This design was run with modified .lib files in place of the original ASAP7 PDK's. Gate delays, capacitances and power were changed (see the excerpt below), so these are not the results of the original ASAP7. The PDK's .lef, .gds and wire RC files are unchanged.

## config.mk

```make
export PLATFORM = asap7
export DESIGN_NAME = shiftsub
export DESIGN_NICKNAME = d
export VERILOG_FILES = /design/src/rtl/shiftsub.sv
export SDC_FILE = /design/constraint.sdc
export NUM_CORES = 1
export LEC_CHECK = 0
export BUFFER_PORTS_ARGS = -buffer_cell BUFx2_ASAP7_75t_R
export CAP_MARGIN = 20
export CORE_MARGIN = 2
export CORE_UTILIZATION = 25
export CORNER = WC
export CTS_BUF_LIST = BUFx8_ASAP7_75t_R
export CTS_CLUSTER_DIAMETER = 50
export DETAILED_ROUTE_END_ITERATION = 8
export HOLD_SLACK_MARGIN = 2.0
export RECOVER_POWER = 100
export SLEW_MARGIN = 20
export SYNTH_ARGS = -nofsm -noshare
export SYNTH_HDL_FRONTEND = slang
export SYNTH_SLANG_ARGS = --single-unit
export TNS_END_PERCENT = 100
export WC_NLDM_LIB_FILES = /design/modified/asap7sc7p5t_AO_RVT_SS_nldm_211120.lib /design/modified/asap7sc7p5t_INVBUF_RVT_SS_nldm_220122.lib /design/modified/asap7sc7p5t_OA_RVT_SS_nldm_211120.lib /design/modified/asap7sc7p5t_SIMPLE_RVT_SS_nldm_211120.lib /design/modified/asap7sc7p5t_SEQ_RVT_SS_nldm_220123.lib
```

## constraint.sdc

```tcl
# times in ps, capacitances in fF
create_clock -name clk -period 1360 [get_ports clk]
set_input_delay 272 -clock clk [delete_from_list [all_inputs] [get_ports clk]]
set_output_delay 272 -clock clk [all_outputs]
set_load 1 [all_outputs]
```

## src/rtl/shiftsub.sv

```systemverilog
// rtl/shiftsub.sv - sequential signed restoring divider, 2*WIDTH / WIDTH -> WIDTH quotient and remainder
`timescale 1ns/1ps
module shiftsub #(
  parameter int WIDTH = 16
) (
  input  logic                 clk,
  input  logic                 reset,
  input  logic                 start,
  input  logic [2*WIDTH-1:0]   dividend,
  input  logic [WIDTH-1:0]     divisor,
  output logic [WIDTH-1:0]     quotient,
  output logic [WIDTH-1:0]     remainder,
  output logic                 busy,
  output logic                 done,
  output logic                 ovf,
  output logic                 div_zero
);

  localparam int CW = (WIDTH > 1) ? $clog2(WIDTH) : 1;
  localparam logic [WIDTH-1:0] Q_MAX = {1'b0, {(WIDTH-1){1'b1}}};
  localparam logic [WIDTH-1:0] Q_MIN = {1'b1, {(WIDTH-1){1'b0}}};

  typedef enum logic [1:0] {IDLE, CALC, SIGN} state_t;

  state_t            state;
  logic [WIDTH-1:0]  rem;
  logic [WIDTH-1:0]  dvd;
  logic [WIDTH-1:0]  dvs;
  logic [CW-1:0]     cnt;
  logic              sign_q;
  logic              sign_r;
  logic              early_ovf;
  logic              dz;

  logic [2*WIDTH-1:0] dividend_mag;
  logic [WIDTH-1:0]   divisor_mag;
  logic [WIDTH:0]     shift_val;
  logic [WIDTH:0]     diff;
  logic               take;
  logic               range_ovf;
  logic               any_ovf;
  logic               sat_neg;

  // Unary minus on the full width keeps the most-negative operands as exact unsigned magnitudes.
  assign dividend_mag = dividend[2*WIDTH-1] ? -dividend : dividend;
  assign divisor_mag  = divisor[WIDTH-1]    ? -divisor  : divisor;

  // The partial remainder stays below the divisor, so only WIDTH bits need storing;
  // the trial compare/subtract is done WIDTH+1 bits wide.
  assign shift_val = {rem, dvd[WIDTH-1]};
  assign diff      = shift_val - {1'b0, dvs};
  assign take      = shift_val >= {1'b0, dvs};

  assign range_ovf = sign_q ? (dvd[WIDTH-1] & (|dvd[WIDTH-2:0])) : dvd[WIDTH-1];
  assign any_ovf   = dz | early_ovf | range_ovf;
  assign sat_neg   = dz ? sign_r : sign_q;

  always_ff @(posedge clk or negedge reset) begin
    if (!reset) begin
      state     <= IDLE;
      rem       <= '0;
      dvd       <= '0;
      dvs       <= '0;
      cnt       <= '0;
      sign_q    <= 1'b0;
      sign_r    <= 1'b0;
      early_ovf <= 1'b0;
      dz        <= 1'b0;
      quotient  <= '0;
      remainder <= '0;
      busy      <= 1'b0;
      done      <= 1'b0;
      ovf       <= 1'b0;
      div_zero  <= 1'b0;
    end else begin
      done <= 1'b0;
      case (state)
        IDLE: begin
          if (start) begin
            rem       <= dividend_mag[2*WIDTH-1:WIDTH];
            dvd       <= dividend_mag[WIDTH-1:0];
            dvs       <= divisor_mag;
            sign_q    <= dividend[2*WIDTH-1] ^ divisor[WIDTH-1];
            sign_r    <= dividend[2*WIDTH-1];
            early_ovf <= dividend_mag[2*WIDTH-1:WIDTH] >= divisor_mag;
            dz        <= (divisor == '0);
            cnt       <= '0;
            busy      <= 1'b1;
            state     <= CALC;
          end
        end
        CALC: begin
          rem <= take ? diff[WIDTH-1:0] : shift_val[WIDTH-1:0];
          dvd <= {dvd[WIDTH-2:0], take};
          cnt <= cnt + 1'b1;
          if (cnt == CW'(WIDTH-1)) state <= SIGN;
        end
        SIGN: begin
          quotient  <= any_ovf ? (sat_neg ? Q_MIN : Q_MAX) : (sign_q ? -dvd : dvd);
          remainder <= any_ovf ? '0 : (sign_r ? -rem : rem);
          ovf       <= any_ovf;
          div_zero  <= dz;
          done      <= 1'b1;
          busy      <= 1'b0;
          state     <= IDLE;
        end
        default: state <= IDLE;
      endcase
    end
  end

endmodule

```

## asap7_excerpts/config.mk

```make
# Excerpt of asap7/config.mk
# The design's config.mk overrides what is set with ?=.
export DONT_USE_CELLS          = *x1p*_ASAP7* *xp*_ASAP7*
export DONT_USE_CELLS          += SDF* ICG*
export IO_PLACER_H             ?= M4
export IO_PLACER_V             ?= M5
export PLACE_DENSITY ?= 0.60
export MIN_ROUTING_LAYER       ?= M2
export MIN_CLK_ROUTING_LAYER   ?= M4
export MAX_ROUTING_LAYER       ?= M7
```

## asap7_excerpts/tech.lef

```lef
# Excerpt of asap7/lef/asap7_tech_1x_201209.lef
LAYER M1
  TYPE ROUTING ;
  DIRECTION VERTICAL ;
  PITCH 0.036 ;
  WIDTH 0.018 ;
END M1
LAYER M2
  TYPE ROUTING ;
  DIRECTION HORIZONTAL ;
  WIDTH 0.018 ;
  PITCH 0.045 0.036 ;
END M2
LAYER M3
  TYPE ROUTING ;
  DIRECTION VERTICAL ;
  PITCH 0.036 ;
  WIDTH 0.018 ;
END M3
LAYER M4
  TYPE ROUTING ;
  DIRECTION HORIZONTAL ;
  PITCH 0.048 ;
  WIDTH 0.024 ;
END M4
LAYER M5
  TYPE ROUTING ;
  DIRECTION VERTICAL ;
  PITCH 0.048 ;
  WIDTH 0.024 ;
END M5
LAYER M6
  TYPE ROUTING ;
  DIRECTION HORIZONTAL ;
  PITCH 0.064 ;
  WIDTH 0.032 ;
END M6
LAYER M7
  TYPE ROUTING ;
  DIRECTION VERTICAL ;
  PITCH 0.064 ;
  WIDTH 0.032 ;
  TYPE ROUTING ;
  DIRECTION VERTICAL ;
END M7
# Excerpt of asap7/lef/asap7sc7p5t_28_R_1x_220121a.lef
SITE asap7sc7p5t
  CLASS CORE ;
  SIZE 0.054 BY 0.270 ;
END asap7sc7p5t
```

## asap7_excerpts/setRC.tcl

```tcl
# Excerpt of asap7/setRC.tcl
# kohm/um and fF/um, for estimates until the routed wires are extracted.
set_layer_rc -layer M2 -resistance 4.62311E-02 -capacitance 1.84542E-01
set_layer_rc -layer M3 -resistance 3.63251E-02 -capacitance 1.53955E-01
set_layer_rc -layer M4 -resistance 2.03083E-02 -capacitance 1.89434E-01
set_layer_rc -layer M5 -resistance 1.93005E-02 -capacitance 1.71593E-01
set_layer_rc -layer M6 -resistance 1.18619E-02 -capacitance 1.76146E-01
set_layer_rc -layer M7 -resistance 1.25311E-02 -capacitance 1.47030E-01
set_wire_rc -signal -resistance 3.23151E-02 -capacitance 1.73323E-01
set_wire_rc -clock -resistance 5.13971E-02 -capacitance 1.44549E-01
```

## asap7_excerpts/modified/cells.lib

```liberty
/* modified .lib: these are not the original PDK's values */
/* Excerpt of the modified library that the flow read. It holds, for a selection of cell families,
   the type with the most instances after synthesis of run 1. It also covers part of the worst setup
   path after synthesis of run 1. Some of that path's arcs have their delay table, with only the
   index points near the path's slews and loads. Where several tables fit an arc's edges, the
   slowest sets its delay; tables that set no delay on this path are left out. The other tables are
   samples, cut to their first index points. Units and nominal conditions, the same in each file,
   are given once. Everything else is left out. */
/* /design/modified/asap7sc7p5t_AO_RVT_SS_nldm_211120.lib (modified) */
library (asap7sc7p5t_AO_RVT_SS_nldm_211120) {
  delay_model : table_lookup;
  capacitive_load_unit (1,ff);
  leakage_power_unit : "1pW";
  time_unit : "1ps";
  voltage_unit : "1V";
  nom_voltage : 0.63;
  lu_table_template (delay_template_7x7_x1) {
    variable_1 : input_net_transition;
    variable_2 : total_output_net_capacitance;
  }
  cell (AO21x1_ASAP7_75t_R) {
    area : 0.08748;
    leakage_power () {
      value : 1978.51;
    }
    pin (Y) {
      direction : output;
      function : "(A1 * A2) + (B)";
    }
    pin (A1) {
      direction : input;
      capacitance : 0.499071;
    }
    pin (A2) {
      direction : input;
      capacitance : 0.512404;
    }
    pin (B) {
      direction : input;
      capacitance : 0.513267;
    }
  }
  cell (AO221x1_ASAP7_75t_R) {
    area : 0.1458;
    pin (Y) {
      direction : output;
      function : "(A1 * A2) + (B1 * B2) + (C)";
      timing () {
        related_pin : "B2";
        timing_sense : positive_unate;
        timing_type : combinational;
        when : "(A1 * !A2 * B1 * !C)";
        cell_fall (delay_template_7x7_x1) {
          index_1 ("20, 40");
          index_2 ("1.44, 2.88");
          values ( \
            "79.1819, 93.2296", \
            "87.8352, 101.984" \
          );
        }
      }
    }
    pin (A1) {
      direction : input;
      capacitance : 0.42404;
    }
    pin (A2) {
      direction : input;
      capacitance : 0.392528;
    }
    pin (B1) {
      direction : input;
      capacitance : 0.469146;
    }
    pin (B2) {
      direction : input;
      capacitance : 0.437529;
    }
    pin (C) {
      direction : input;
      capacitance : 0.434458;
    }
  }
}
/* /design/modified/asap7sc7p5t_INVBUF_RVT_SS_nldm_220122.lib (modified) */
library (asap7sc7p5t_INVBUF_RVT_SS_nldm_211120) {
  lu_table_template (delay_template_7x7_x1) {
    variable_1 : input_net_transition;
    variable_2 : total_output_net_capacitance;
  }
  cell (BUFx2_ASAP7_75t_R) {
    area : 0.0729;
    leakage_power () {
      value : 1640.73;
    }
    pin (Y) {
      direction : output;
      function : "A";
      timing () {
        related_pin : "A";
        timing_sense : positive_unate;
        timing_type : combinational;
        cell_rise (delay_template_7x7_x1) {
          index_1 ("5, 10, 20");
          index_2 ("1.44, 2.88");
          values ( \
            "30.997, 37.7251", \
            "33.4063, 40.1645", \
            "37.9692, 44.6664" \
          );
        }
      }
    }
    pin (A) {
      direction : input;
      capacitance : 0.460915;
    }
  }
  cell (INVx1_ASAP7_75t_R) {
    area : 0.04374;
    leakage_power () {
      value : 891.019;
    }
    pin (Y) {
      direction : output;
      function : "!A";
      timing () {
        related_pin : "A";
        timing_sense : negative_unate;
        timing_type : combinational;
        cell_fall (delay_template_7x7_x1) {
          index_1 ("20, 40, 80, 160, 320");
          index_2 ("0.72, 1.44, 2.88, 5.76");
          values ( \
            "13.0549, 16.9179, 23.7735, 37.4549", \
            "17.6036, 23.0628, 31.2857, 44.955", \
            "23.7401, 31.6098, 43.1472, 60.1171", \
            "32.1256, 42.9924, 58.8906, 82.9788", \
            "42.9999, 58.3099, 80.6474, 114.298" \
          );
        }
      }
    }
    pin (A) {
      direction : input;
      capacitance : 0.584554;
    }
  }
}
/* /design/modified/asap7sc7p5t_OA_RVT_SS_nldm_211120.lib (modified) */
library (asap7sc7p5t_OA_RVT_SS_nldm_211120) {
  lu_table_template (delay_template_7x7_x1) {
    variable_1 : input_net_transition;
    variable_2 : total_output_net_capacitance;
  }
  power_lut_template (power_template_7x7_x1) {
    variable_1 : input_transition_time;
    variable_2 : total_output_net_capacitance;
  }
  cell (OA21x2_ASAP7_75t_R) {
    area : 0.10206;
    leakage_power () {
      value : 2320.98;
    }
    pin (Y) {
      direction : output;
      function : "(A1 * B) + (A2 * B)";
      timing () {
        related_pin : "A1";
        timing_sense : positive_unate;
        timing_type : combinational;
        cell_rise (delay_template_7x7_x1) {
          index_1 ("5, 10");
          index_2 ("1.44, 2.88, 5.76");
          values ( \
            "27.7815, 33.1195, 42.4365", \
            "29.1901, 34.5355, 43.8555" \
          );
        }
      }
      internal_power () {
        related_pin : "B";
        when : "(!A1 * A2)";
        rise_power (power_template_7x7_x1) {
          index_1 ("5, 10");
          index_2 ("1.44, 2.88, 5.76");
          values ( \
            "0.0977343, 0.102028, 0.106028", \
            "0.0963669, 0.100509, 0.104578" \
          );
        }
      }
    }
    pin (A1) {
      direction : input;
      capacitance : 0.564306;
    }
    pin (A2) {
      direction : input;
      capacitance : 0.597216;
    }
    pin (B) {
      direction : input;
      capacitance : 0.584769;
    }
  }
}
/* /design/modified/asap7sc7p5t_SIMPLE_RVT_SS_nldm_211120.lib (modified) */
library (asap7sc7p5t_SIMPLE_RVT_SS_nldm_211120) {
  lu_table_template (delay_template_7x7_x1) {
    variable_1 : input_net_transition;
    variable_2 : total_output_net_capacitance;
  }
  power_lut_template (power_template_7x7_x1) {
    variable_1 : input_transition_time;
    variable_2 : total_output_net_capacitance;
  }
  cell (AND2x2_ASAP7_75t_R) {
    area : 0.08748;
    leakage_power () {
      value : 1942.28;
    }
    pin (Y) {
      direction : output;
      function : "(A * B)";
    }
    pin (A) {
      direction : input;
      capacitance : 0.380372;
    }
    pin (B) {
      direction : input;
      capacitance : 0.41683;
    }
  }
  cell (AND2x4_ASAP7_75t_R) {
    area : 0.1458;
    pin (Y) {
      direction : output;
      function : "(A * B)";
      timing () {
        related_pin : "B";
        timing_sense : positive_unate;
        timing_type : combinational;
        cell_fall (delay_template_7x7_x1) {
          index_1 ("10, 20");
          index_2 ("2.88, 5.76, 11.52");
          values ( \
            "31.7019, 36.8026, 45.4677", \
            "35.6613, 40.7455, 49.433" \
          );
        }
      }
    }
    pin (A) {
      direction : input;
      capacitance : 0.809891;
    }
    pin (B) {
      direction : input;
      capacitance : 0.777642;
    }
  }
  cell (FAx1_ASAP7_75t_R) {
    area : 0.20412;
    pin (CON) {
      direction : output;
      function : "(!A * !B) + (!A * !CI) + (!B * !CI)";
      timing () {
        related_pin : "CI";
        timing_sense : negative_unate;
        timing_type : combinational;
        when : "(!A * B)";
        cell_rise (delay_template_7x7_x1) {
          index_1 ("10, 20, 40");
          index_2 ("0.72, 1.44, 2.88");
          values ( \
            "32.241, 42.7094, 63.1287", \
            "35.2142, 45.6903, 66.2121", \
            "41.9749, 52.2946, 73.0248" \
          );
        }
      }
    }
    pin (SN) {
      direction : output;
      function : "(A * B * !CI) + (A * !B * CI) + (!A * B * CI) + (!A * !B * !CI)";
    }
    pin (A) {
      direction : input;
      capacitance : 1.81593;
    }
    pin (B) {
      direction : input;
      capacitance : 1.98695;
    }
    pin (CI) {
      direction : input;
      capacitance : 1.50779;
    }
  }
  cell (MAJx2_ASAP7_75t_R) {
    area : 0.13122;
    leakage_power () {
      value : 2663.74;
    }
    pin (Y) {
      direction : output;
      function : "(A * B) + (A * C) + (B * C)";
    }
    pin (A) {
      direction : input;
      capacitance : 0.60035;
    }
    pin (B) {
      direction : input;
      capacitance : 1.12993;
    }
    pin (C) {
      direction : input;
      capacitance : 0.953231;
    }
  }
  cell (NAND2x1_ASAP7_75t_R) {
    area : 0.08748;
    leakage_power () {
      value : 1050.5;
    }
    pin (Y) {
      direction : output;
      function : "(!A) + (!B)";
      timing () {
        related_pin : "A";
        timing_sense : negative_unate;
        timing_type : combinational;
        cell_rise (delay_template_7x7_x1) {
          index_1 ("5, 10");
          index_2 ("0.72, 1.44, 2.88");
          values ( \
            "17.0587, 22.4678, 33.058", \
            "18.9325, 24.388, 35.0222" \
          );
        }
      }
    }
    pin (A) {
      direction : input;
      capacitance : 1.05438;
    }
    pin (B) {
      direction : input;
      capacitance : 1.05387;
    }
  }
  cell (NOR2x1_ASAP7_75t_R) {
    area : 0.08748;
    leakage_power () {
      value : 1839.44;
    }
    pin (Y) {
      direction : output;
      function : "(!A * !B)";
      timing () {
        related_pin : "A";
        timing_sense : negative_unate;
        timing_type : combinational;
        cell_rise (delay_template_7x7_x1) {
          index_1 ("5, 10, 20");
          index_2 ("0.72, 1.44, 2.88");
          values ( \
            "16.3153, 21.7559, 32.5184", \
            "18.2249, 23.7058, 34.5125", \
            "21.5306, 27.0525, 37.925" \
          );
        }
      }
    }
    pin (A) {
      direction : input;
      capacitance : 0.789772;
    }
    pin (B) {
      direction : input;
      capacitance : 0.802749;
    }
  }
  cell (OR3x1_ASAP7_75t_R) {
    area : 0.08748;
    leakage_power () {
      value : 1730.51;
    }
    pin (Y) {
      direction : output;
      function : "(A) + (B) + (C)";
    }
    pin (A) {
      direction : input;
      capacitance : 0.609589;
    }
    pin (B) {
      direction : input;
      capacitance : 0.567102;
    }
    pin (C) {
      direction : input;
      capacitance : 0.567681;
    }
  }
  cell (OR4x1_ASAP7_75t_R) {
    area : 0.10206;
    pin (Y) {
      direction : output;
      function : "(A) + (B) + (C) + (D)";
      timing () {
        related_pin : "C";
        timing_sense : positive_unate;
        timing_type : combinational;
        cell_rise (delay_template_7x7_x1) {
          index_1 ("40, 80");
          index_2 ("0.72, 1.44, 2.88");
          values ( \
            "35.015, 40.3753, 50.6482", \
            "44.1563, 49.598, 59.9036" \
          );
        }
      }
    }
    pin (A) {
      direction : input;
      capacitance : 0.614927;
    }
    pin (B) {
      direction : input;
      capacitance : 0.565967;
    }
    pin (C) {
      direction : input;
      capacitance : 0.561497;
    }
    pin (D) {
      direction : input;
      capacitance : 0.58269;
    }
  }
  cell (TIEHIx1_ASAP7_75t_R) {
    area : 0.04374;
    leakage_power () {
      value : 1.25266;
    }
    pin (H) {
      direction : output;
      function : "1";
    }
  }
  cell (XNOR2x1_ASAP7_75t_R) {
    area : 0.17496;
    pin (Y) {
      direction : output;
      function : "(A * B) + (!A * !B)";
      timing () {
        related_pin : "B";
        timing_sense : positive_unate;
        timing_type : combinational;
        when : "A";
        cell_fall (delay_template_7x7_x1) {
          index_1 ("10, 20");
          index_2 ("0.72, 1.44");
          values ( \
            "34.2347, 38.9303", \
            "38.7611, 43.4616" \
          );
        }
      }
    }
    pin (A) {
      direction : input;
      capacitance : 1.3931;
    }
    pin (B) {
      direction : input;
      capacitance : 1.40192;
    }
  }
  cell (XNOR2x2_ASAP7_75t_R) {
    area : 0.16038;
    leakage_power () {
      value : 4493.55;
    }
    pin (Y) {
      direction : output;
      function : "(A * B) + (!A * !B)";
      internal_power () {
        related_pin : "B";
        when : "!A";
        rise_power (power_template_7x7_x1) {
          index_1 ("5, 10");
          index_2 ("1.44, 2.88, 5.76");
          values ( \
            "0.341588, 0.346461, 0.351179", \
            "0.338462, 0.343233, 0.347969" \
          );
        }
      }
    }
    pin (A) {
      direction : input;
      capacitance : 0.902191;
    }
    pin (B) {
      direction : input;
      capacitance : 0.858791;
    }
  }
}
/* /design/modified/asap7sc7p5t_SEQ_RVT_SS_nldm_220123.lib (modified) */
library (asap7sc7p5t_SEQ_RVT_SS_nldm_220123) {
  lu_table_template (delay_template_7x7) {
    variable_1 : input_net_transition;
    variable_2 : total_output_net_capacitance;
  }
  power_lut_template (passive_power_template_7x1) {
    variable_1 : input_transition_time;
  }
  cell (DFFASRHQNx1_ASAP7_75t_R) {
    area : 0.37908;
    leakage_power () {
      value : 4124.52;
    }
    pin (QN) {
      direction : output;
      function : "IQN";
      timing () {
        related_pin : "CLK";
        timing_sense : non_unate;
        timing_type : rising_edge;
        cell_fall (delay_template_7x7) {
          index_1 ("5, 10");
          index_2 ("1.44, 2.88, 5.76");
          values ( \
            "126.475, 146.491, 175.466", \
            "129.088, 149.107, 178.063" \
          );
        }
      }
    }
    pin (CLK) {
      direction : input;
      capacitance : 0.360205;
      internal_power () {
        when : "(!D * !RESETN * !SETN * !QN)";
        rise_power (passive_power_template_7x1) {
          index_1 ("5, 10");
          values ( \
            "0.148588, 0.147487" \
          );
        }
      }
    }
    pin (D) {
      direction : input;
      capacitance : 0.438083;
    }
    pin (RESETN) {
      direction : input;
      capacitance : 0.584341;
    }
    pin (SETN) {
      direction : input;
      capacitance : 0.85192;
    }
    ff (IQN,IQNN) {
      clear : "!SETN";
      clocked_on : "CLK";
      next_state : "!D";
      preset : "!RESETN";
    }
  }
}
```

(results with the modified .lib)
# Cells and area after synthesis of run 1, for the excerpt's cell types
[synth_cell_usage] lib_cell="DFFASRHQNx1" n=94 area_um2=35.634
[synth_cell_usage] lib_cell="INVx1" n=83 area_um2=3.630
[synth_cell_usage] lib_cell="AO21x1" n=77 area_um2=6.736
[synth_cell_usage] lib_cell="OA21x2" n=68 area_um2=6.940
[synth_cell_usage] lib_cell="XNOR2x2" n=62 area_um2=9.944
[synth_cell_usage] lib_cell="NAND2x1" n=54 area_um2=4.724
[synth_cell_usage] lib_cell="BUFx2" n=49 area_um2=3.572
[synth_cell_usage] lib_cell="AND2x2" n=44 area_um2=3.849
[synth_cell_usage] lib_cell="OR3x1" n=33 area_um2=2.887
[synth_cell_usage] lib_cell="NOR2x1" n=23 area_um2=2.012
[synth_cell_usage] lib_cell="AO221x1" n=18 area_um2=2.624
[synth_cell_usage] lib_cell="OR4x1" n=17 area_um2=1.735
[synth_cell_usage] lib_cell="XNOR2x1" n=12 area_um2=2.100
[synth_cell_usage] lib_cell="MAJx2" n=7 area_um2=0.919
[synth_cell_usage] lib_cell="FAx1" n=3 area_um2=0.612
[synth_cell_usage] lib_cell="AND2x4" n=1 area_um2=0.146
[synth_cell_usage] lib_cell="TIEHIx1" n=1 area_um2=0.044
[synth_cell_usage] lib_cell="types not in the excerpt (24)" n=195 area_um2=23.066
[synth_cell_usage] lib_cell="total" n=841 area_um2=111.172

# Slew, load and delay along the worst setup path after synthesis of run 1
# No wires, ideal clock.
[synth_path_start] path_type="reg2reg" launch_clk_at_ps=0.0
[synth_path_arcs] lib_cell="DFFASRHQNx1" arc="CLK->QN" edges="rise->fall" input_slew_ps=0.0 fanout=5 load_cap_fF=4.10 cell_delay_ps=156.2 t_out_ps=156.2
[synth_path_arcs] lib_cell="AND2x2" arc="A->Y" edges="fall->fall" input_slew_ps=100.8 fanout=2 load_cap_fF=2.04 cell_delay_ps=66.9 t_out_ps=223.0
[synth_path_arcs] lib_cell="FAx1" arc="CI->CON" edges="fall->rise" input_slew_ps=23.8 fanout=1 load_cap_fF=0.58 cell_delay_ps=34.5 t_out_ps=257.6
[synth_path_arcs] lib_cell="INVx1" arc="A->Y" edges="rise->fall" input_slew_ps=67.4 fanout=1 load_cap_fF=1.51 cell_delay_ps=29.4 t_out_ps=287.0
[synth_path_arcs] lib_cell="FAx1" arc="CI->CON" edges="fall->rise" input_slew_ps=30.9 fanout=2 load_cap_fF=1.54 cell_delay_ps=50.7 t_out_ps=337.7
[synth_path_arcs] lib_cell="INVx1" arc="A->Y" edges="rise->fall" input_slew_ps=91.8 fanout=1 load_cap_fF=1.51 cell_delay_ps=33.9 t_out_ps=371.5
[synth_path_arcs] lib_cell="FAx1" arc="CI->CON" edges="fall->rise" input_slew_ps=36.1 fanout=2 load_cap_fF=1.49 cell_delay_ps=51.7 t_out_ps=423.2
[synth_path_arcs] lib_cell="INVx1" arc="A->Y" edges="rise->fall" input_slew_ps=99.8 fanout=1 load_cap_fF=0.95 cell_delay_ps=28.6 t_out_ps=451.8
[synth_path_arcs] lib_cell="MAJx2" arc="C->Y" edges="fall->fall" input_slew_ps=31.2 fanout=2 load_cap_fF=1.38 cell_delay_ps=53.2 t_out_ps=505.0
[synth_path_arcs] lib_cell="AO221x1" arc="B2->Y" edges="fall->fall" input_slew_ps=20.9 fanout=3 load_cap_fF=2.21 cell_delay_ps=87.1 t_out_ps=592.0
[synth_path_arcs] lib_cell="AOI221x1" arc="A1->Y" edges="fall->rise" input_slew_ps=52.5 fanout=2 load_cap_fF=1.32 cell_delay_ps=55.5 t_out_ps=647.5
[synth_path_arcs] lib_cell="OR4x1" arc="C->Y" edges="rise->rise" input_slew_ps=70.0 fanout=2 load_cap_fF=0.84 cell_delay_ps=42.7 t_out_ps=690.3
[synth_path_arcs] lib_cell="AND3x1" arc="B->Y" edges="rise->rise" input_slew_ps=20.7 fanout=1 load_cap_fF=0.86 cell_delay_ps=42.5 t_out_ps=732.8
[synth_path_arcs] lib_cell="XNOR2x2" arc="B->Y" edges="rise->fall" input_slew_ps=24.9 fanout=1 load_cap_fF=0.78 cell_delay_ps=68.4 t_out_ps=801.2
[synth_path_arcs] lib_cell="AND2x4" arc="B->Y" edges="fall->fall" input_slew_ps=19.7 fanout=1 load_cap_fF=1.40 cell_delay_ps=32.9 t_out_ps=834.1
[synth_path_arcs] lib_cell="XNOR2x1" arc="B->Y" edges="fall->fall" input_slew_ps=12.8 fanout=1 load_cap_fF=0.53 cell_delay_ps=34.3 t_out_ps=868.4
[synth_path_arcs] lib_cell="AO222x2" arc="C1->Y" edges="fall->fall" input_slew_ps=25.3 fanout=1 load_cap_fF=0.43 cell_delay_ps=94.2 t_out_ps=962.6
[synth_capture] t_arrival_ps=962.6 required_ps=1337.8 path_slack_ps=375.3

(results with the modified .lib)
==> metrics.cfg, run 1 <==
[run_status]
status=complete, but fails checks
failed_checks=max-slew violations

[route]
drtIter0Drc=226
wl_per_cell_um=2.21
drc=0
wl_m4_um=232
ant_nets=0
wl_m3_um=1050
viasPerCell=6.97
dr_total_vias=7989
drtPass1Iterations=4
wirelength_um=2540
wl_m2_um=1170

[synth]
synth_top_area_share=0.321
synth.most_common_cell=DFFASRHQNx1
synth_seq_cells=94
ys_top_cells_by_count=94 x DFFASRHQNx1, 83 x INVx1, 77 x AO21x1
netlist_instances=841
netlist.top_cell.by_area=DFFASRHQNx1
syn_avg_cell_area_um2=0.132
ys_seq_area_frac=0.321
ys_warn_count=1
synth_area_leaders=DFFASRHQNx1 32%, XNOR2x2 8.9%, OA21x2 6.2%
async_flop_share=1.00
synth_ff_type=DFFASRHQNx1
synthesis.area_um2=111
synth_cell_types=41

[setup_path]
crit_type=flip-flop to flip-flop
rr_worst_depth=15
regToRegSetupSlack_ps=219
startpoint_type=flip-flop
cp.arrival_ps=1202
slowest_delay_ps=177
reg2reg_to=rem[6]
crit_slowest_cell=DFFASRHQNx1
end_kind=flip-flop
required_ps=1422
path_cells=AND2x2 > FAx1 > INVx1 > FAx1 > MAJx2 > AO21x1 > AO221x1 > AND5x1 > OR3x1 > AO221x1 > BUFx2 > AND2x2 > XNOR2x1 > AO21x1 > OA21x2
cp_max_fo=12
r2r_start=dvd[15]

[clock_network]
h-tree-depth=3
cts.clk_slew.worst_paths_ps=33
cts-hold-fix-buffers=0
ctsRootBufferMaster=BUFx8
cts_resized=0
clockBufferDepth=2
cts_inserted_buffers=9
cts_tree=built
cts_num_sinks=94
cts_setup_buffers=0
insertion_delay_ps=101

[placement]
dpl.hpwl_um=2080
portBuffers=86
place_congestion=0.541
dpl_cell_area_um2=123

[timing]
period_needed_ps=1141
rsz0062_at_grt=no
max_freq_mhz=877
setup_viol=0
maxSlewHeadroom=-0.280
finalSetupTns_ps=0
fin_skew_ps=6.53
fin_crit_sh=0.839
tightest_slew_ps=409
slew_viol_final=53
hold_violations=0

[pwr]
p_per_area_nw_per_um2=3640
p_leak_nw=1290
vdd_drop_max_v=0.00113

[hold_path]
holdPathStages=1
whs_endpoint=quotient[15]
hold_class=flip-flop to flip-flop
min_from=quotient[15]

[floorplanning]
fp.dieW_um=25.1
initial_core_util=0.255
ios=87
rows=77
die_area_um2=629
chipHeight_um=25.1
fp.coreArea_um2=437

[final_layout]
fin_nets=1042
area_delta_synth_final_pct=12.3
diodes=0
design_area_um2=125
final_layout_size_suffix_gt1_frac=0.368

[global_routing]
grt-ovfl-total=0
grt_pass1_wl_um=3870
grt_pass1_vias=6849
grt_usage=0.0471
grt_max_degree=53

[job]
drv_cap=0

==> state kept, by name, indices dropped and copies added, names as in the netlist <==
register	cells
busy	1
cnt	4
div_zero	1
done	1
dvd	16
dvs	16
dz	1
early_ovf	1
ovf	1
quotient	16
rem	16
remainder	16
sign_q	1
sign_r	1
state	2
==> kinds of logic after synthesis <==
kind of cell | count (synthesis) | share of synthesized area
adders and majority gates | 10 | 0.0138
DFF | 94 | 0.321
buffers and inverters | 142 | 0.0732
other | 1 | 0.000393
and+or+nand+nor | 244 | 0.199
xor gates and xnor gates | 100 | 0.146
AOI/OAI and AO/OA | 250 | 0.247
==> critical path: cells and delay by family (launching register included) <==
kind	cells	cell delay (ps)
AO/OA/AOI/OAI	5	366
flip-flops	1	177
adder cells (fa/ha/maj)	3	149
AND/OR/NAND/NOR	4	232
buffers and inverters	2	135
XOR/XNOR	1	40
==> area by class of cell <==
type                       instances  area [um^2]
fill                            2029          312
multi-input combinational        604         67.3
sequential                        94         35.6
timing repair buffer             100         7.48
tap                              154         4.49
tie                               94         4.11
inverter                          85         3.75
clock buffer                       9         1.57
clock inverter                     7        0.481
==> routing by layer <==
layer	share of wire	global-route usage
M5	0.031	0.0134
M3	0.41	0.0779
M7	0	0
M2	0.46	0.125
M4	0.091	0.0167
M6	0	0
==> how the worst max path moves through the flow <==
stage               cells after the start  endpoint  slack (ps)    start
finish                                 15    rem[6]         219  dvd[15]
global route                           15    rem[6]         190  dvd[15]
CTS                                    15    rem[6]         232  dvd[15]
detailed placement                     15    rem[0]         238  dvd[15]
global placement                       15    rem[0]         255  dvd[15]
floorplan                              16   rem[12]         375  dvd[15]
==> per-stage QoR <==
stage               worst slack (ps)   util  instances  total power [W]  hold slack [ps]
floorplan                        375      -        934         0.000383              106
global placement                 255  0.281       1129         0.000420              125
detailed placement               238  0.281       1129         0.000422              126
CTS                              232  0.286       1145         0.000459              125
global route                     190  0.286       1147         0.000478              128
finish                           219  0.286       1147         0.000455              123
==> power by group <==
group | total [W] | internal [W] | leakage (nW) | switching, W
Clock | 0.0000359 | 0.0000159 | 34.3 | 0.0000199
Combinational | 0.000310 | 0.000168 | 1030 | 0.000141
Sequential | 0.000108 | 0.0000716 | 222 | 0.0000367
Total | 0.000455 | 0.000256 | 1290 | 0.000197
==> cell usage in the layout, fill, tap and decap left out, drive strengths merged, types with 11 or more instances in the layout <==
cell type,n
AND3,36
AO22,13
AND2,45
OR2,21
INV,92
TIEHI,94
NOR2,23
XOR2,26
BUF,109
OA21,68
DFFASRHQN,94
OA211,11
NAND2,54
OR4,17
OR3,33
XNOR2,74
AO21,80
OAI21,29
AO221,18
(Power assumes the default switching activity.)
==> inputs of run 2 (changes only) <==
--- a/config.mk
+++ b/config.mk
@@ -5,6 +5,7 @@
 export SDC_FILE = /design/constraint.sdc
 export NUM_CORES = 1
 export LEC_CHECK = 0
+export ABC_AREA = 1
 export BUFFER_PORTS_ARGS = -buffer_cell BUFx2_ASAP7_75t_R
 export CAP_MARGIN = 20
 export CORE_MARGIN = 2
==> constraint.sdc (replaced) <==
# times in ps, capacitances in fF
create_clock -name clk -period 1145 [get_ports clk]
set_input_delay 229 -clock clk [delete_from_list [all_inputs] [get_ports clk]]
set_output_delay 229 -clock clk [all_outputs]
set_load 1 [all_outputs]
(results with the modified .lib)
==> metrics.cfg, run 2 <==
[route]
viasPerCell=6.47  ; was 6.97
dr_total_vias=9542  ; was 7989
drc=0  ; unchanged
wl_per_cell_um=2.07  ; was 2.21 um
wl_m2_um=1250  ; was 1170 um
drtPass1Iterations=4  ; unchanged
drtIter0Drc=220  ; was 226
wl_m3_um=1390  ; was 1050 um
wirelength_um=3050  ; was 2540 um
wl_m4_um=270  ; was 232 um
ant_nets=0  ; unchanged

[final_layout]
diodes=0  ; unchanged
final_layout_size_suffix_gt1_frac=0.230  ; was 0.368
layout_common_cells=242 x INVx1, 138 x NAND2x1, 131 x OAI21x1  ; was 95 x BUFx2, 94 x DFFASRHQNx1, 94 x TIEHIx1
fin_nets=1354  ; was 1042
post-route-util=0.278  ; was 0.286
stdcell_count=1475  ; was 1147
fillCellCount=2499  ; was 2029
layout_commonest_cell=INVx1  ; was BUFx2
multi_input_area_um2=82.4  ; was 67.3 um^2
regArea_um2=35.6  ; unchanged
area_delta_synth_final_pct=9.73  ; was 12.3%

[run_status]
status=complete, but fails checks  ; unchanged
failed_checks=max-slew violations  ; unchanged

[setup_path]
cp.arrival_ps=979  ; was 1202 ps
crit_type=flip-flop to flip-flop  ; unchanged
crit_slowest_cell=DFFASRHQNx1  ; unchanged
slowest_delay_ps=172  ; was 177 ps
path_cells=INVx1 > NOR2x1 > FAx1 > INVx1 > FAx1 > AO21x1 > INVx1 > OAI21x1 > AND3x1 > NOR2x1 > NAND2x2 > INVx1 > OAI22x1  ; was AND2x2 > FAx1 > INVx1 > FAx1 > MAJx2 > AO21x1 > AO221x1 > AND5x1 > OR3x1 > AO221x1 > BUFx2 > AND2x2 > XNOR2x1 > AO21x1 > OA21x2
required_ps=1203  ; was 1422 ps
startpoint_type=flip-flop  ; unchanged
cp_max_fo=19  ; was 12
crit_path_frequent_cell=INVx1
end_kind=flip-flop  ; unchanged

[job]
drv_cap=0  ; unchanged

[timing]
slew_viol_final=19  ; was 53
tightest_slew_ps=364  ; was 409 ps
fin_skew_ps=5.98  ; was 6.53 ps
hold_violations=0  ; unchanged
rsz0062_at_grt=no  ; unchanged
max_freq_mhz=1090  ; was 877 MHz
period_needed_ps=921  ; was 1141 ps
finalSetupTns_ps=0  ; unchanged
fin_crit_sh=0.804  ; was 0.839
maxSlewHeadroom=-0.138  ; was -0.280
setup_viol=0  ; unchanged

[floorplanning]
fp.coreArea_um2=529  ; was 437 um^2
rows=85  ; was 77
chipHeight_um=27.1  ; was 25.1 um
die_area_um2=737  ; was 629 um^2
fp.dieW_um=27.1  ; was 25.1 um
ios=87  ; unchanged
initial_core_util=0.253  ; was 0.255

[placement]
place_congestion=0.579  ; was 0.541
dp.cells=1457  ; was 1129
portBuffers=86  ; unchanged
dpl.hpwl_um=2580  ; was 2080 um

[synth]
synthesis.area_um2=134  ; was 111 um^2
ys_top_cells_by_count=236 x INVx1, 137 x NAND2x1, 131 x OAI21x1  ; was 94 x DFFASRHQNx1, 83 x INVx1, 77 x AO21x1
async_flop_share=1.00  ; unchanged
synth_seq_cells=94  ; unchanged
synth_area_leaders=DFFASRHQNx1 27%, OAI21x1 11%, NAND2x1 8.9%  ; was DFFASRHQNx1 32%, XNOR2x2 8.9%, OA21x2 6.2%
synth_top_area_share=0.266  ; was 0.321
synth_cell_types=43  ; was 41
synth_ff_type=DFFASRHQNx1  ; unchanged
ys_warn_count=1  ; unchanged
netlist_instances=1151  ; was 841
ys_seq_area_frac=0.266  ; was 0.321
syn_avg_cell_area_um2=0.116  ; was 0.132 um^2
netlist.top_cell.by_area=DFFASRHQNx1  ; unchanged
synth.most_common_cell=INVx1  ; was DFFASRHQNx1

[pwr]
vdd_drop_max_v=0.00101  ; was 0.00113 V
p_leak_nw=1460  ; was 1290 nW
p_per_area_nw_per_um2=3840  ; was 3640 nW/um^2

[global_routing]
grt_pass1_vias=8552  ; was 6849
grt_pass1_wl_um=4650  ; was 3870 um
grt_max_degree=56  ; was 53
grt_usage=0.0499  ; was 0.0471
grt-ovfl-total=0  ; unchanged

[clock_network]
cts-hold-fix-buffers=0  ; unchanged
h-tree-depth=3  ; unchanged
insertion_delay_ps=104  ; was 101 ps
cts_num_sinks=94  ; unchanged
clockBufferDepth=2  ; unchanged
cts_resized=0  ; unchanged
cts_inserted_buffers=9  ; unchanged
cts_setup_buffers=0  ; unchanged
ctsRootBufferMaster=BUFx8  ; unchanged
cts.clk_slew.worst_paths_ps=32  ; was 33 ps
cts_tree=built  ; unchanged

[hold_path]
hold_class=input pin to asynchronous set/reset pin  ; was flip-flop to flip-flop

-- run 2: cell count changes in the layout (fill, tap and decap cells not counted), moves of 20 or more --
cell,before,now
OAI21x1,29,131
OA21x2,68,48
OR3x1,33,7
INVx1,84,242
OAI22x1,8,29
NOR2x1,23,91
XOR2x2,26,60
NAND2x1,54,138
XNOR2x2,62,14
-- run 2: worst max-delay path: cells and delay by family, from the launching register on --
family	cells	cell delay [ps]
adder cells (fa/ha/maj)	2	91
buffers and inverters	4	153
AND/OR/NAND/NOR	4	302
AO/OA/AOI/OAI	3	153
flip-flops	1	172
-- run 2: path summary, 6_finish.rpt --
check / slack, ps / cells past startpoint / start / end
max: 224 / 13 / dvd[15] / dvd[0]
min: 108 / 1 / reset / done
max reg2reg: 224 / 13 / dvd[15] / dvd[0]
min reg2reg: 111 / 1 / remainder[15] / remainder[15]
max in group asynchronous: 687 / 3 / reset / rem[14]
min in group clk: 111 / 1 / remainder[15] / remainder[15]
-- run 2: metal layers --
layer | vias to the layer above | global-route usage | share of wire
M7 | - | 0 | 0
M6 | 0 | 0 | 0
M5 | 0 | 0.0177 | 0.048
M4 | 71 | 0.0196 | 0.088
M3 | 390 | 0.0943 | 0.46
M2 | 5259 | 0.113 | 0.41
M1 | 3822 | - | -
-- run 2: area by class of cell --
cell class / instances / area share
Inverter: 244 / 0.0730
Multi-Input combinational cell: 761 / 0.561
Timing Repair Buffer: 96 / 0.0481
Tie cell: 94 / 0.0280
Clock buffer: 9 / 0.0107
Sequential cell: 94 / 0.242
Clock inverter: 7 / 0.00327
Tap cell: 170 / 0.0337
-- run 2: cell families after synthesis --
| logic type | Yosys count | synth area share |
|---|---|---|
| AO/OA/AOI/OAI | 317 | 0.261 |
| XOR/XNOR | 76 | 0.0912 |
| adder cells (fa/ha/maj) | 8 | 0.00947 |
| buffers and inverters | 295 | 0.115 |
| flip-flops | 94 | 0.266 |
| other | 1 | 0.000326 |
| AND/OR/NAND/NOR | 360 | 0.257 |
-- run 2: through the flow --
stage          cell area [um^2]  hold WS [ps]  setup WS (ps)  power [W]
3_3_place_gp                145           112            285   0.000521
4_1_cts                     148           113            302   0.000570
5_1_grt                     147           101            189   0.000596
2_1_floorplan               138           107            361   0.000482
6_report                    147           108            224   0.000565
3_5_place_dp                145           113            281   0.000526
-- run 2: where the power goes --
| part | total [W] | internal [W] | switching (W) |
|---|---|---|---|
| Sequential | 0.000124 | 0.0000821 | 0.0000419 |
| Combinational | 0.000397 | 0.000182 | 0.000214 |
| Clock | 0.0000433 | 0.0000189 | 0.0000244 |
==> inputs of run 3 (changes only) <==
==> constraint.sdc (replaced) <==
# times in ps, capacitances in fF
create_clock -name clk -period 801 [get_ports clk]
set_input_delay 160.2 -clock clk [delete_from_list [all_inputs] [get_ports clk]]
set_output_delay 160.2 -clock clk [all_outputs]
set_load 1 [all_outputs]
(results with the modified .lib)
==> metrics.cfg, run 3 (same netlist as run 2, synthesis figures left out) <==
[run_status]
status=complete, but fails checks  ; unchanged
failed_checks=max-slew violations  ; unchanged

[pwr]
vdd_drop_max_v=0.00151  ; was 0.00101 V
p_leak_nw=1500  ; was 1460 nW
p_per_area_nw_per_um2=5560  ; was 3840 nW/um^2

[setup_path]
rr_worst_depth=11  ; was 13
regToRegSetupSlack_ps=48  ; was 224 ps
cp_max_fo=15  ; was 19
r2r_start=dvd[0]  ; was dvd[15]
end_kind=flip-flop  ; unchanged
crit_type=flip-flop to flip-flop  ; unchanged
reg2reg_to=remainder[9]  ; was dvd[0]
cp.arrival_ps=807  ; was 979 ps
startpoint_type=flip-flop  ; unchanged
crit_path_start=dvd[0]  ; was dvd[15]
required_ps=856  ; was 1203 ps

[placement]
place_congestion=0.553  ; was 0.579
dp_slack_ps=57.1  ; was 281 ps
dpl.hpwl_um=2620  ; was 2580 um
dpl_cell_area_um2=148  ; was 145 um^2
portBuffers=86  ; unchanged

[timing]
tightest_slew_ps=329  ; was 364 ps
max_freq_mhz=1330  ; was 1090 MHz
period_needed_ps=753  ; was 921 ps
setup_viol=0  ; unchanged
finalSetupTns_ps=0  ; unchanged
hold_violations=0  ; unchanged
slew_viol_final=40  ; was 19
fin_skew_ps=6.61  ; was 5.98 ps
setup_ws_ps=48.2  ; was 224 ps
timing.hold.ws_ps=43.8  ; was 108 ps
fin_crit_sh=0.940  ; was 0.804
maxSlewHeadroom=-0.0293  ; was -0.138
rsz0062_at_grt=no  ; unchanged

[floorplanning]
rows=85  ; unchanged
initial_core_util=0.253  ; unchanged
chipHeight_um=27.1  ; unchanged
die_area_um2=737  ; unchanged
fp.dieW_um=27.1  ; unchanged
fp.coreArea_um2=529  ; unchanged
ios=87  ; unchanged

[route]
wl_m3_um=1450  ; was 1390 um
dr_total_vias=9680  ; was 9542
wirelength_um=3080  ; was 3050 um
drtIter0Drc=111  ; was 220
wl_m2_um=1260  ; was 1250 um
wl_m4_um=258  ; was 270 um
drc=0  ; unchanged
viasPerCell=6.45  ; was 6.47
drtPass1Iterations=4  ; unchanged
wl_per_cell_um=2.05  ; was 2.07 um
ant_nets=0  ; unchanged

[global_routing]
use_m3=0.0988  ; was 0.0943
m4_usage=0.0155  ; was 0.0196
grt_pass1_vias=8826  ; was 8552
grt.busiest_layer=M2  ; unchanged
grt_usage=0.0506  ; was 0.0499
grt_max_degree=87  ; was 56
use_m2=0.116  ; was 0.113
grt_pass1_wl_um=4730  ; was 4650 um
grt-ovfl-total=0  ; unchanged

[clock_network]
cts.clk_slew.worst_paths_ps=32  ; about the same
cts_inserted_buffers=9  ; unchanged
cts-hold-fix-buffers=0  ; unchanged
h-tree-depth=3  ; unchanged
cts_setup_buffers=0  ; unchanged
cts_num_sinks=94  ; unchanged
ctsRootBufferMaster=BUFx8  ; unchanged
cts_resized=0  ; unchanged
cts_tree=built  ; unchanged
insertion_delay_ps=103  ; was 104 ps
clockBufferDepth=2  ; unchanged

[final_layout]
diodes=0  ; unchanged
layout_commonest_cell=INVx1  ; unchanged
fillCellCount=2494  ; was 2499
fin_nets=1382  ; was 1354
layout_common_cells=238 x INVx1, 139 x NAND2x1, 131 x OAI21x1  ; was 242 x INVx1, 138 x NAND2x1, 131 x OAI21x1
design_area_um2=150  ; was 147 um^2
area_delta_synth_final_pct=11.7  ; was 9.73%
final_layout_size_suffix_gt1_frac=0.249  ; was 0.230

[hold_path]
hold_class=input pin to asynchronous set/reset pin  ; unchanged

[job]
drv_cap=0  ; unchanged

## run 3: cell count changes in the layout (fill, tap and decap cells not counted), moves of 2 or more
cell / change
INVx1: -4
INVx4: +2
BUFx8: +2
BUFx2: +3
BUFx3: +26
## run 3: power by group
part           leakage, nW  internal (W)  switching, W
Clock                 36.0     0.0000317     0.0000325
Combinational         1230      0.000275      0.000327
Sequential             237      0.000117     0.0000462
Total                 1500      0.000424      0.000406
## run 3: worst max-delay path, cell delays in order, from the launching register on
cell	delay, ps
DFFASRHQNx1	147
AND3x4	63
INVx2	18
OR3x1	46
INVx1	33
NAND3x1	39
NOR2x1	51
NAND2x1	35
OAI21x1	29
BUFx2	65
AND3x2	99
AO22x1	74
## run 3: metal layers
metal,share of wire,vias to the layer above
M7,0,-
M6,0,0
M5,0.039,0
M4,0.084,56
M3,0.47,376
M2,0.41,5372
M1,-,3876
## run 3: through the flow
| step | instances | power (W) | utilization |
|---|---|---|---|
| floorplan | 1244 | 0.000689 | - |
| CTS | 1499 | 0.000838 | 0.284 |
| detailed placement | 1485 | 0.000772 | 0.280 |
| global placement | 1485 | 0.000768 | 0.280 |
| global route | 1501 | 0.000876 | 0.283 |
| finish | 1501 | 0.000832 | 0.283 |
## run 3: area by class of cell
type	count	area, um^2	area share
clock inverter	3	0.233	0.00156
sequential	94	35.6	0.238
inverter	244	10.8	0.0722
tie	94	4.11	0.0275
multi-input combinational	761	82.5	0.551
timing repair buffer	124	9.46	0.0633
clock buffer	11	1.92	0.0129
tap	170	4.96	0.0331
## run 3: how the worst max path moves through the flow
stage | slack, ps | depth (start not counted) | endpoint
floorplan | 17 | 14 | dvd[0]
global placement | 53 | 15 | rem[10]
finish | 48 | 11 | remainder[9]
CTS | 50 | 13 | rem[8]
detailed placement | 57 | 13 | rem[8]
global route | 13 | 11 | remainder[1]
